## config.mk

```make
export PLATFORM = ihp-sg13g2
export DESIGN_NAME = mem_port_arbiter
export DESIGN_NICKNAME = d
export VERILOG_FILES = /design/src/rtl/mem_port_arbiter.sv
export SDC_FILE = /design/constraint.sdc
export NUM_CORES = 1
export LEC_CHECK = 0
export BUFFER_PORTS_ARGS = -buffer_cell sg13g2_buf_4
export CAP_MARGIN = 10
export CORE_MARGIN = 22
export CORE_UTILIZATION = 31
export CTS_CLUSTER_DIAMETER = 80
export DETAILED_ROUTE_END_ITERATION = 7
export PLACE_DENSITY = 0.89
export SYNTH_ARGS = -nofsm -noshare
export SYNTH_HDL_FRONTEND = slang
export SYNTH_SLANG_ARGS = --single-unit
export TNS_END_PERCENT = 10
```

## constraint.sdc

```tcl
create_clock -name clk -period 1.45 [get_ports clk]
set_input_delay 0.29 -clock clk [delete_from_list [all_inputs] [get_ports clk]]
set_output_delay 0.29 -clock clk [all_outputs]
set_load 0.005 [all_outputs]
```

## src/rtl/mem_port_arbiter.sv

```systemverilog
// mem_port_arbiter
//   Shares one single-ported RAM between an instruction-fetch port and a
//   data port, and diverts data accesses at or above UART_BASE to a byte
//   UART. Data has priority over fetch, but fetch can be denied for no more
//   than STARVE_LIMIT consecutive cycles while it keeps requesting.
//
//   state     | meaning
//   ----------+-----------------------------------------------------------
//   IDLE      | arbitrate fetch vs. data each cycle; UART loads answered
//   UART_WAIT | UART byte offered and held; data port stalled, fetch free
//
// Ports
//   clk, reset          clock, synchronous active-low reset
//   if_*                fetch port: req/addr(word) in, gnt/rvalid/rdata out
//   d_*                 data port: req/we/addr(byte)/wdata/be in,
//                       gnt/rvalid/rdata out
//   mem_*               RAM port: en/we/addr(word)/wdata/be out, rdata in
//                       (rdata valid one cycle after a read strobe)
//   uart_valid/wdata    byte offer to the UART, uart_ready accepts it
module mem_port_arbiter #(
  parameter logic [31:0] UART_BASE    = 32'h10000004,
  parameter int unsigned STARVE_LIMIT = 4
) (
  input  logic        clk,
  input  logic        reset,
  input  logic        if_req,
  input  logic [31:0] if_addr,
  output logic        if_gnt,
  output logic        if_rvalid,
  output logic [31:0] if_rdata,
  input  logic        d_req,
  input  logic        d_we,
  input  logic [31:0] d_addr,
  input  logic [31:0] d_wdata,
  input  logic [3:0]  d_be,
  output logic        d_gnt,
  output logic        d_rvalid,
  output logic [31:0] d_rdata,
  output logic        mem_en,
  output logic        mem_we,
  output logic [31:0] mem_addr,
  output logic [31:0] mem_wdata,
  output logic [3:0]  mem_be,
  input  logic [31:0] mem_rdata,
  output logic        uart_valid,
  output logic [7:0]  uart_wdata,
  input  logic        uart_ready
);

  // Wide enough to hold STARVE_LIMIT (at least one bit even for a limit of 0).
  localparam int unsigned SW = $clog2(STARVE_LIMIT + 2);

  typedef enum logic {IDLE, UART_WAIT} state_t;

  state_t        state, state_next;
  logic [SW-1:0] starve_cnt;
  logic          if_pend, d_pend, d_pend_uart;
  logic          d_uart, d_ram_req, starve_max, d_ram_gnt;

  assign d_uart     = (d_addr >= UART_BASE);
  assign d_ram_req  = d_req && !d_uart;
  assign starve_max = (starve_cnt == SW'(STARVE_LIMIT));

  always_comb begin
    state_next = state;
    if_gnt     = 1'b0;
    d_gnt      = 1'b0;
    d_ram_gnt  = 1'b0;
    mem_en     = 1'b0;
    mem_we     = 1'b0;
    mem_addr   = 32'h0;
    mem_wdata  = 32'h0;
    mem_be     = 4'h0;
    if (reset) begin
      case (state)
        IDLE: begin
          // UART accesses never touch the RAM, so fetch may run alongside them.
          if (d_req && d_uart) begin
            if (d_we) state_next = UART_WAIT;
            else      d_gnt      = 1'b1;
          end
          if (if_req && (!d_ram_req || starve_max)) begin
            if_gnt = 1'b1;
          end else if (d_ram_req) begin
            d_gnt     = 1'b1;
            d_ram_gnt = 1'b1;
          end
        end
        UART_WAIT: begin
          if_gnt = if_req;
          if (uart_ready) begin
            d_gnt      = 1'b1;
            state_next = IDLE;
          end
        end
        default: state_next = IDLE;
      endcase
      if (if_gnt) begin
        mem_en   = 1'b1;
        mem_addr = if_addr;
        mem_be   = 4'hF;
      end else if (d_ram_gnt) begin
        mem_en    = 1'b1;
        mem_we    = d_we;
        mem_addr  = {2'b00, d_addr[31:2]};
        mem_wdata = d_wdata;
        mem_be    = d_be;
      end
    end
  end

  always_ff @(posedge clk) begin
    if (!reset) begin
      state       <= IDLE;
      starve_cnt  <= '0;
      if_pend     <= 1'b0;
      d_pend      <= 1'b0;
      d_pend_uart <= 1'b0;
      uart_wdata  <= 8'h0;
    end else begin
      state       <= state_next;
      if_pend     <= if_gnt;
      d_pend      <= d_gnt && !d_we;
      d_pend_uart <= d_uart;
      if (state == IDLE && state_next == UART_WAIT) uart_wdata <= d_wdata[7:0];
      if (!if_req || if_gnt || state == UART_WAIT) starve_cnt <= '0;
      else if (!starve_max)                        starve_cnt <= starve_cnt + 1'b1;
    end
  end

  assign uart_valid = (state == UART_WAIT);
  assign if_rvalid  = if_pend;
  assign d_rvalid   = d_pend;
  assign if_rdata   = if_pend ? mem_rdata : 32'h0;
  // UART loads return zero even though the RAM read bus may carry a fetch.
  assign d_rdata    = (d_pend && !d_pend_uart) ? mem_rdata : 32'h0;

endmodule

```

==> results of run 1 <==
[logic make-up (layout without fill, tap and decap cells)]
group | after synthesis | count (layout) | synth area share
xor gates and xnor gates | 2 | 2 | 0.008644
and+or+nand+nor | 177 | 177 | 0.4884
other | 1 | 15 | 0.002161
DFF | 15 | 15 | 0.2188
buffers and inverters | 54 | 384 | 0.1356
muxes | 8 | 8 | 0.04322
AOI/OAI and AO/OA | 36 | 36 | 0.1032
[through the flow]
stage	std cells	hold WS [ps]
6_report	637	300.7
4_1_cts	636	295.9
5_1_grt	637	298.1
3_3_place_gp	626	297.2
2_1_floorplan	307	281.6
3_5_place_dp	626	305.6
[worst paths after layout]
kind | from | depth (start not counted) | end
max | d_addr[25] | 10 | mem_be[1]
min | d_wdata[3] | 2 | uart_wdata[3]
max reg2reg | starve_cnt[2] | 7 | if_rvalid
min reg2reg | starve_cnt[0] | 1 | starve_cnt[0]
[registers in the layout, indices dropped and copies added, names as in the netlist]
register,count
d_pend_uart,1
starve_cnt,3
d_rvalid,1
uart_wdata,8
if_rvalid,1
uart_valid,1
[cells in the final DEF (no fill, tap or decap), types with 3 or more instances in the layout]
| cell | Yosys | final |
|---|---|---|
| mux2_1 | 8 | 8 |
| nor2_1 | 5 | 5 |
| o21ai_1 | 30 | 30 |
| dfrbpq_1 | 15 | 15 |
| a21o_1 | 4 | 4 |
| tiehi | 1 | 15 |
| nand3_1 | 29 | 29 |
| nand4_1 | 4 | 4 |
| nor4_2 | 2 | 5 |
| buf_8 | 6 | 24 |
| nand2b_1 | 3 | 3 |
| and2_2 | 0 | 3 |
| inv_1 | 30 | 30 |
| buf_16 | 0 | 4 |
| nor2b_1 | 4 | 3 |
| buf_1 | 10 | 35 |
| or2_1 | 3 | 3 |
| nand2_1 | 4 | 4 |
| buf_4 | 1 | 276 |
| buf_2 | 7 | 14 |
| and2_1 | 114 | 111 |
[power groups by stage]
| stage | clock network [mW] | logic [mW] | registers, mW |
|---|---|---|---|
| finish | 0.225 | 0.580 | 0.587 |
| global route | 0.247 | 0.619 | 0.588 |
| CTS | 0.232 | 0.563 | 0.587 |
| detailed placement | 0 | 0.549 | 0.593 |
| global placement | 0 | 0.535 | 0.592 |
| floorplan | 0 | 0.133 | 0.591 |
[cell type report]
| cell class | count | area, µm² | area share |
|---|---|---|---|
| flip-flops and latches | 15 | 734.8 | 0.08791 |
| repair buffers | 348 | 5062 | 0.6056 |
| clock inverters | 1 | 5.443 | 0.0006512 |
| tie cells | 15 | 108.9 | 0.01302 |
| inverters | 30 | 165.1 | 0.01975 |
| multi-input cells | 223 | 2210 | 0.2644 |
| clock buffers | 5 | 72.58 | 0.008682 |
[critical path, stage by stage]
cell,delay (ps)
buf_16,60
nor4_2,170
nand4_1,140
o21ai_1,110
buf_2,110
and2_2,130
buf_8,100
buf_8,70
a21o_1,110
buf_8,80
[routing by layer]
metal	vias to the layer above	wire length, µm	GRT usage
Metal1	1619	-	-
Metal2	1391	10620	0.2902
Metal3	58	7979	0.1633
Metal4	0	327	0
Metal5	-	0	0
[what timing repair did]
action	in CTS	in global routing
pin swaps	17	21
gates resized for setup	21	19
setup endpoints to repair	83	90
setup buffers	4	1
==> impl_metrics.tcl, run 1 <==
set metrics [dict create \
    syn2layout_area_growth_pct 148.9 \
    grt_pass1_vias 3048 \
    syn_inst 293 \
    initial_core_util 0.3174 \
    antenna_cells 0 \
    setup_viol 72 \
    power_frac_clock 0.162 \
    synth_area_mm2 0.003358 \
    drv_slew 0 \
    cp-start-kind "input pin" \
    hold_viol_final 0 \
    leakagePower_nw 252.9 \
    cp.arrival_ps 1370 \
    yosys_warnings 1 \
    hpwl_um 16820 \
    reg2reg_slack_ps 520 \
    p_comb_frac 0.417 \
    cts_buffer_depth 2 \
    cp_max_fo 7 \
    antenna_found_initial 0 \
    synth-seq-cells 15 \
    switching_share 0.2127 \
    synthTopCellsByArea "and2_1 (31%), dfrbpq_1 (22%), o21ai_1 (8.1%)" \
    cp-end-kind "output port" \
    crit_required_ps 1160 \
    worstMarginPinSlew_ps 226.9 \
    holdBufCountCts 0 \
    first_iter_violations 189 \
    core-area_mm2 0.01058 \
    antenna_left 0 \
    syn_area_per_cell_um2 11.46 \
    vias 3068 \
    clock-sinks 15 \
    fin_area_mm2 0.008359 \
    maxCapViolCount 0 \
    total_power_mw 1.392 \
    grt_overflow 0 \
    place_congestion 0.6427 \
    status "complete, but fails checks" \
    grt_max_degree 9 \
    relSlewSlack 0.9095 \
    critPathKind "input pin to output port" \
    io_pins 285 \
    ir_drop_v 0.002825 \
    wl_um 18930 \
    hold_class "input pin to flop" \
    cts_tree "built" \
    ys_top_cells_by_count "and2_1 (114), inv_1 (30), o21ai_1 (30)" \
    final_util 0.7900 \
    clk_pin_slew_ps 40 \
    drive_gt1_frac 0.5181 \
    setup_ws_ps -212.3 \
    final.period_utilization 1.146 \
    yosysUniqueCellTypes 27 \
    tns_ps -12920 \
    clk_latency_ps 180 \
    fin_nets 776 \
    detailed_place.area_mm2 0.007894 \
    fillers 454 \
    ys_seq_area_frac 0.2188 \
    powerDensity_mw_per_mm2 166.5 \
    max_clock_freq_mhz 601.6 \
    rsz0062_at_grt "yes" \
    place_ws_ps -385.2 \
    p_seq_frac 0.422 \
    drv_fanout 0 \
    yosys.area.top_type "and2_1" \
    cts_buffers 5 \
    drcViolationCount 0 \
    htreeDepth 2 \
    io_buffer_count 282 \
    post-route-min-period_ps 1662 \
    power.switching_uw 296.0 \
    cts-root-buf "buf_4" \
    synth_top_area_share 0.3079 \
    violations "setup timing" \
    grt_pass1_wl_um 25600 \
    post-synth-top-count-cell "and2_1" \
    wl_per_cell_um 29.72 \
    grt_usage 0.1094 \
    viasPerCell 4.816 \
    num_rows 27 \
    die_area_mm2 0.02193 \
    fp.dieW_um 148.1 \
    dieHeight_um 148.1 \
    dr.pass1.iters 4 \
    internal-power_mw 1.096 \
    taps 0 \
    skew_ps 2.812 \
    synthFlopType "dfrbpq_1" \
]
Note: power is estimated with default switching activity, not from simulation.
==> inputs of run 2 (changes only) <==
--- a/config.mk
+++ b/config.mk
@@ -5,7 +5,7 @@
 export SDC_FILE = /design/constraint.sdc
 export NUM_CORES = 1
 export LEC_CHECK = 0
-export BUFFER_PORTS_ARGS = -buffer_cell sg13g2_buf_4
+export BUFFER_PORTS_ARGS = -buffer_cell sg13g2_buf_2
 export CAP_MARGIN = 10
 export CORE_MARGIN = 22
 export CORE_UTILIZATION = 31
==> impl_metrics.tcl, run 2 (synthesis results as in run 1) <==
set metrics [dict create \
    largest_reg_flops 8 \
    drv_slew 0 \
    dr.pass1.iters 5 \
    grt_max_degree 9 \
    htreeDepth 2 \
    worstMarginPinSlew_ps 202.5 \
    dieHeight_um 148.1 \
    crit_path_max_incr_delay_ps 220 \
    final.period_utilization 1.190 \
    fp.dieW_um 148.1 \
    clock-sinks 15 \
    viasPerCell 4.963 \
    grt_pass1_wl_um 24900 \
    ir_drop_v 0.003001 \
    place_ws_ps -287.7 \
    cts_tree "built" \
    crit_chain "buf_16 -> nor4_2 -> nand4_1 -> o21ai_1 -> a21o_2 -> buf_8 -> buf_8 -> o21ai_1 -> buf_2" \
    vias 3226 \
    max_clock_freq_mhz 579.4 \
    taps 0 \
    reg_top3 "uart_wdata: 8 flops, starve_cnt: 3 flops" \
    seq_area_um2 734.8 \
    fillers 568 \
    hold_viol_final 0 \
    cp-end-kind "output port" \
    reg2reg_slack_ps 450 \
    layout_commonest_cell "buf_2" \
    leakagePower_nw 291.0 \
    drv_fanout 0 \
    rsz0062_at_grt "yes" \
    multi_input_area_mm2 0.002221 \
    cts-root-buf "buf_4" \
    maxCapViolCount 0 \
    antenna_left 0 \
    powerDensity_mw_per_mm2 183.5 \
    cp.arrival_ps 1440 \
    holdBufCountCts 0 \
    cts_buffer_depth 2 \
    antenna_found_initial 0 \
    grt_pass1_vias 3178 \
    wl_um 18200 \
    clk_pin_slew_ps 40 \
    place_congestion 0.6428 \
    cp_slowest_cell "o21ai_1" \
    final_cell_mix "buf_2 (282), and2_1 (113), buf_1 (50)" \
    regMostFlops "uart_wdata" \
    drcViolationCount 0 \
    relSlewSlack 0.9192 \
    clk_latency_ps 180 \
    setup_ws_ps -275.9 \
    io_pins 285 \
    syn2layout_area_growth_pct 107.5 \
    cp-start-kind "input pin" \
    grt_usage 0.1048 \
    fin_nets 789 \
    post-route-min-period_ps 1726 \
    drive_gt1_frac 0.5031 \
    wl_per_cell_um 28.00 \
    finalNonFillerCells 650 \
    violations "setup timing" \
    hpwl_um 15800 \
    antenna_cells 0 \
    hold_class "input pin to flop" \
    status "complete, but fails checks" \
    io_buffer_count 282 \
    skew_ps 5.077 \
    first_iter_violations 248 \
    placed_cells 641 \
    core-area_mm2 0.01058 \
    die_area_mm2 0.02193 \
    num_rows 27 \
    cts_buffers 5 \
    critPathKind "input pin to output port" \
    crit_required_ps 1160 \
    setup_viol 72 \
    initial_core_util 0.3174 \
    grt_overflow 0 \
    cp_max_fo 8 \
]
-- run 2: cell types whose count changed in the layout (fill, tap and decap cells not counted), sizes merged --
| cell | delta |
|---|---|
| buf | +13 |
-- run 2: critical path, delay by kind of cell --
kind | cells | cell delay, ps
AO/OA/AOI/OAI | 3 | 490
AND/OR/NAND/NOR | 2 | 310
buffers and inverters | 4 | 330
-- run 2: metrics by stage --
step | setup TNS (ps) | power [mW] | utilization | instance area [µm²] | hold slack (ps)
finish | -17110 | 1.279 | 0.6586 | 6969 | 309.3
global route | -22600 | 1.337 | 0.6586 | 6969 | 305.1
CTS | -11970 | 1.269 | 0.6487 | 6864 | 304.8
detailed placement | -19090 | 1.013 | 0.6104 | 6459 | 322.1
global placement | -17240 | 0.9999 | 0.6104 | 6459 | 296.6
floorplan | 0 | 0.7237 | - | 3460 | 281.6
-- run 2: path summary, 6_finish.rpt --
check	depth (start not counted)	endpoint	from
max	9	mem_addr[23]	d_addr[2]
min	2	uart_wdata[3]	d_wdata[3]
max reg2reg	7	if_rvalid	starve_cnt[2]
min reg2reg	2	starve_cnt[1]	starve_cnt[1]
-- run 2: timing repair --
item,in CTS,in global routing
resized for setup,29,9
hold endpoints to repair,0,0
setup buffers,1,2
setup endpoints to repair,72,81
pin swaps,41,23
-- run 2: metal layers --
layer / wire length [µm] / track usage / vias up
Metal5: 0 / 0 / -
Metal4: 651 / 0.004684 / 0
Metal3: 7473 / 0.1478 / 120
Metal2: 10080 / 0.2846 / 1461
Metal1: - / - / 1645
-- run 2: power breakdown --
group / switching (mW) / internal [mW] / total (mW)
combinational: 0.191 / 0.276 / 0.467
clock: 0.0969 / 0.128 / 0.225
sequential: 0.00638 / 0.580 / 0.586
total: 0.294 / 0.984 / 1.28
-- run 2: layout make-up --
type | count | share of cell area
timing repair buffer | 361 | 0.5254
clock buffer | 5 | 0.01041
multi-input combinational | 223 | 0.3187
tie | 15 | 0.01562
sequential | 15 | 0.1054
inverter | 30 | 0.02369
clock inverter | 1 | 0.0007810
==> inputs of run 3 (changes only) <==
--- a/config.mk
+++ b/config.mk
@@ -8,10 +8,11 @@
 export BUFFER_PORTS_ARGS = -buffer_cell sg13g2_buf_2
 export CAP_MARGIN = 10
 export CORE_MARGIN = 22
-export CORE_UTILIZATION = 31
+export CORE_UTILIZATION = 37
 export CTS_CLUSTER_DIAMETER = 80
 export DETAILED_ROUTE_END_ITERATION = 7
-export PLACE_DENSITY = 0.89
+export PLACE_DENSITY = 0.95
+export SETUP_SLACK_MARGIN = 0.15
 export SYNTH_ARGS = -nofsm -noshare
 export SYNTH_HDL_FRONTEND = slang
 export SYNTH_SLANG_ARGS = --single-unit
==> constraint.sdc (replaced) <==
create_clock -name clk -period 2.1 [get_ports clk]
set_input_delay 0.42 -clock clk [delete_from_list [all_inputs] [get_ports clk]]
set_output_delay 0.42 -clock clk [all_outputs]
set_load 0.005 [all_outputs]
==> impl_metrics.tcl, run 3 (synthesis results as in run 1) <==
set metrics [dict create \
    cts_buffer_depth 2 \
    cp-end-kind "output port" \
    place_ws_ps 20.30 \
    grt_usage 0.1154 \
    largest_reg_flops 8 \
    final_util 0.6976 \
    antenna_found_initial 0 \
    antenna_cells 0 \
    cts_buffers 5 \
    hpwl_um 15540 \
    place_congestion 0.6672 \
    seq_area_um2 734.8 \
    multi_input_area_mm2 0.002203 \
    ir_drop_v 0.003293 \
    die_area_mm2 0.01940 \
    total_power_uw 842.8 \
    antenna_left 0 \
    cp_max_fo 7 \
    grt_max_degree 9 \
    layout_commonest_cell "buf_2" \
    final_cell_mix "buf_2 (286), and2_1 (113), inv_1 (31)" \
    cp.arrival_ps 1520 \
    initial_core_util 0.3739 \
    tns_ps 0 \
    reg_top3 "uart_wdata: 8 flops, starve_cnt: 3 flops" \
    clock-sinks 15 \
    cts_tree "built" \
    drcViolationCount 0 \
    num_rows 25 \
    regMostFlops "uart_wdata" \
    dieHeight_um 139.3 \
    holdBufCountCts 0 \
    syn2layout_area_growth_pct 86.55 \
    dr.pass1.iters 4 \
    htreeDepth 2 \
    io_pins 285 \
    viasPerCell 5.063 \
    grt_pass1_vias 2843 \
    rsz0062_at_grt "yes" \
    grt_overflow 0 \
    hold_viol_final 0 \
    clk_latency_ps 190 \
    maxCapViolCount 0 \
    cp-start-kind "input pin" \
    status "finished, final reports clean" \
    final.period_utilization 0.9218 \
    skew_ps 6.880 \
    grt_pass1_wl_um 23630 \
    io_buffer_count 282 \
    powerDensity_mw_per_mm2 134.5 \
    max_clock_freq_mhz 516.6 \
    hold_class "flop to flop" \
    leakagePower_nw 225.0 \
    drive_gt1_frac 0.5124 \
    fillers 458 \
    relSlewSlack 0.9132 \
    drv_fanout 0 \
    taps 0 \
    critPathKind "input pin to output port" \
    cts-root-buf "buf_4" \
    core-area_mm2 0.008981 \
    first_iter_violations 246 \
    clk_pin_slew_ps 40 \
    setup_viol 0 \
    drv_slew 0 \
    worstMarginPinSlew_ps 217.8 \
    fp.dieW_um 139.3 \
    wl_per_cell_um 28.93 \
    post-route-min-period_ps 1936 \
    vias 3063 \
    wl_um 17500 \
    fin_nets 744 \
    hold_ws_ps 329.7 \
    crit_required_ps 1680 \
    setup_ws_ps 164.1 \
]
-- run 3: cell count changes in the layout (fill, tap and decap cells not counted), sizes merged --
cell	previous run	this run
buf	366	321
-- run 3: path summary, 6_finish.rpt --
kind,endpoint,cells past startpoint,from,slack [ps]
setup / recovery,mem_addr[15],9,d_addr[18],160
hold / removal,starve_cnt[0],1,starve_cnt[0],330
hold reg to reg,starve_cnt[0],1,starve_cnt[0],330
setup reg to reg,uart_wdata[6],4,uart_valid,1050
-- run 3: where the power goes --
| group | switching, mW | internal, mW |
|---|---|---|
| Sequential | 0.00497 | 0.400 |
| Combinational | 0.121 | 0.158 |
| Clock | 0.0695 | 0.0885 |
| Total | 0.195 | 0.647 |
-- run 3: repair_timing --
item / in CTS / in global routing
endpoints found under the setup margin: 69 / 71
pin swaps: 3 / 10
gates resized for setup: 7 / 18
cloned: 0 / 0
setup buffers: 3 / 0
-- run 3: metrics by stage --
stage	area [µm²]	cells
6_report	6265	605
5_1_grt	6265	605
4_1_cts	6107	605
3_5_place_dp	5977	596
3_3_place_gp	5977	596
2_1_floorplan	3460	307
-- run 3: layer usage --
metal   GRT usage  wire length [µm]
Metal2     0.2928              8979
Metal3     0.1801              7757
Metal4   0.002913               766
Metal5          0                 0
-- run 3: area by class of cell --
type / instances / share of cell area
inverter: 30 / 0.02606
tie: 15 / 0.01738
clock buffer: 5 / 0.01158
sequential: 15 / 0.1173
multi-input combinational: 223 / 0.3516
clock inverter: 1 / 0.0008688
timing repair buffer: 316 / 0.4752
-- run 3: worst max-delay path, stage by stage --
cell	delay [ps]
buf_16	60
nor4_2	160
nand4_1	150
o21ai_1	190
buf_2	180
buf_8	100
nand3_1	80
o21ai_1	60
buf_2	110
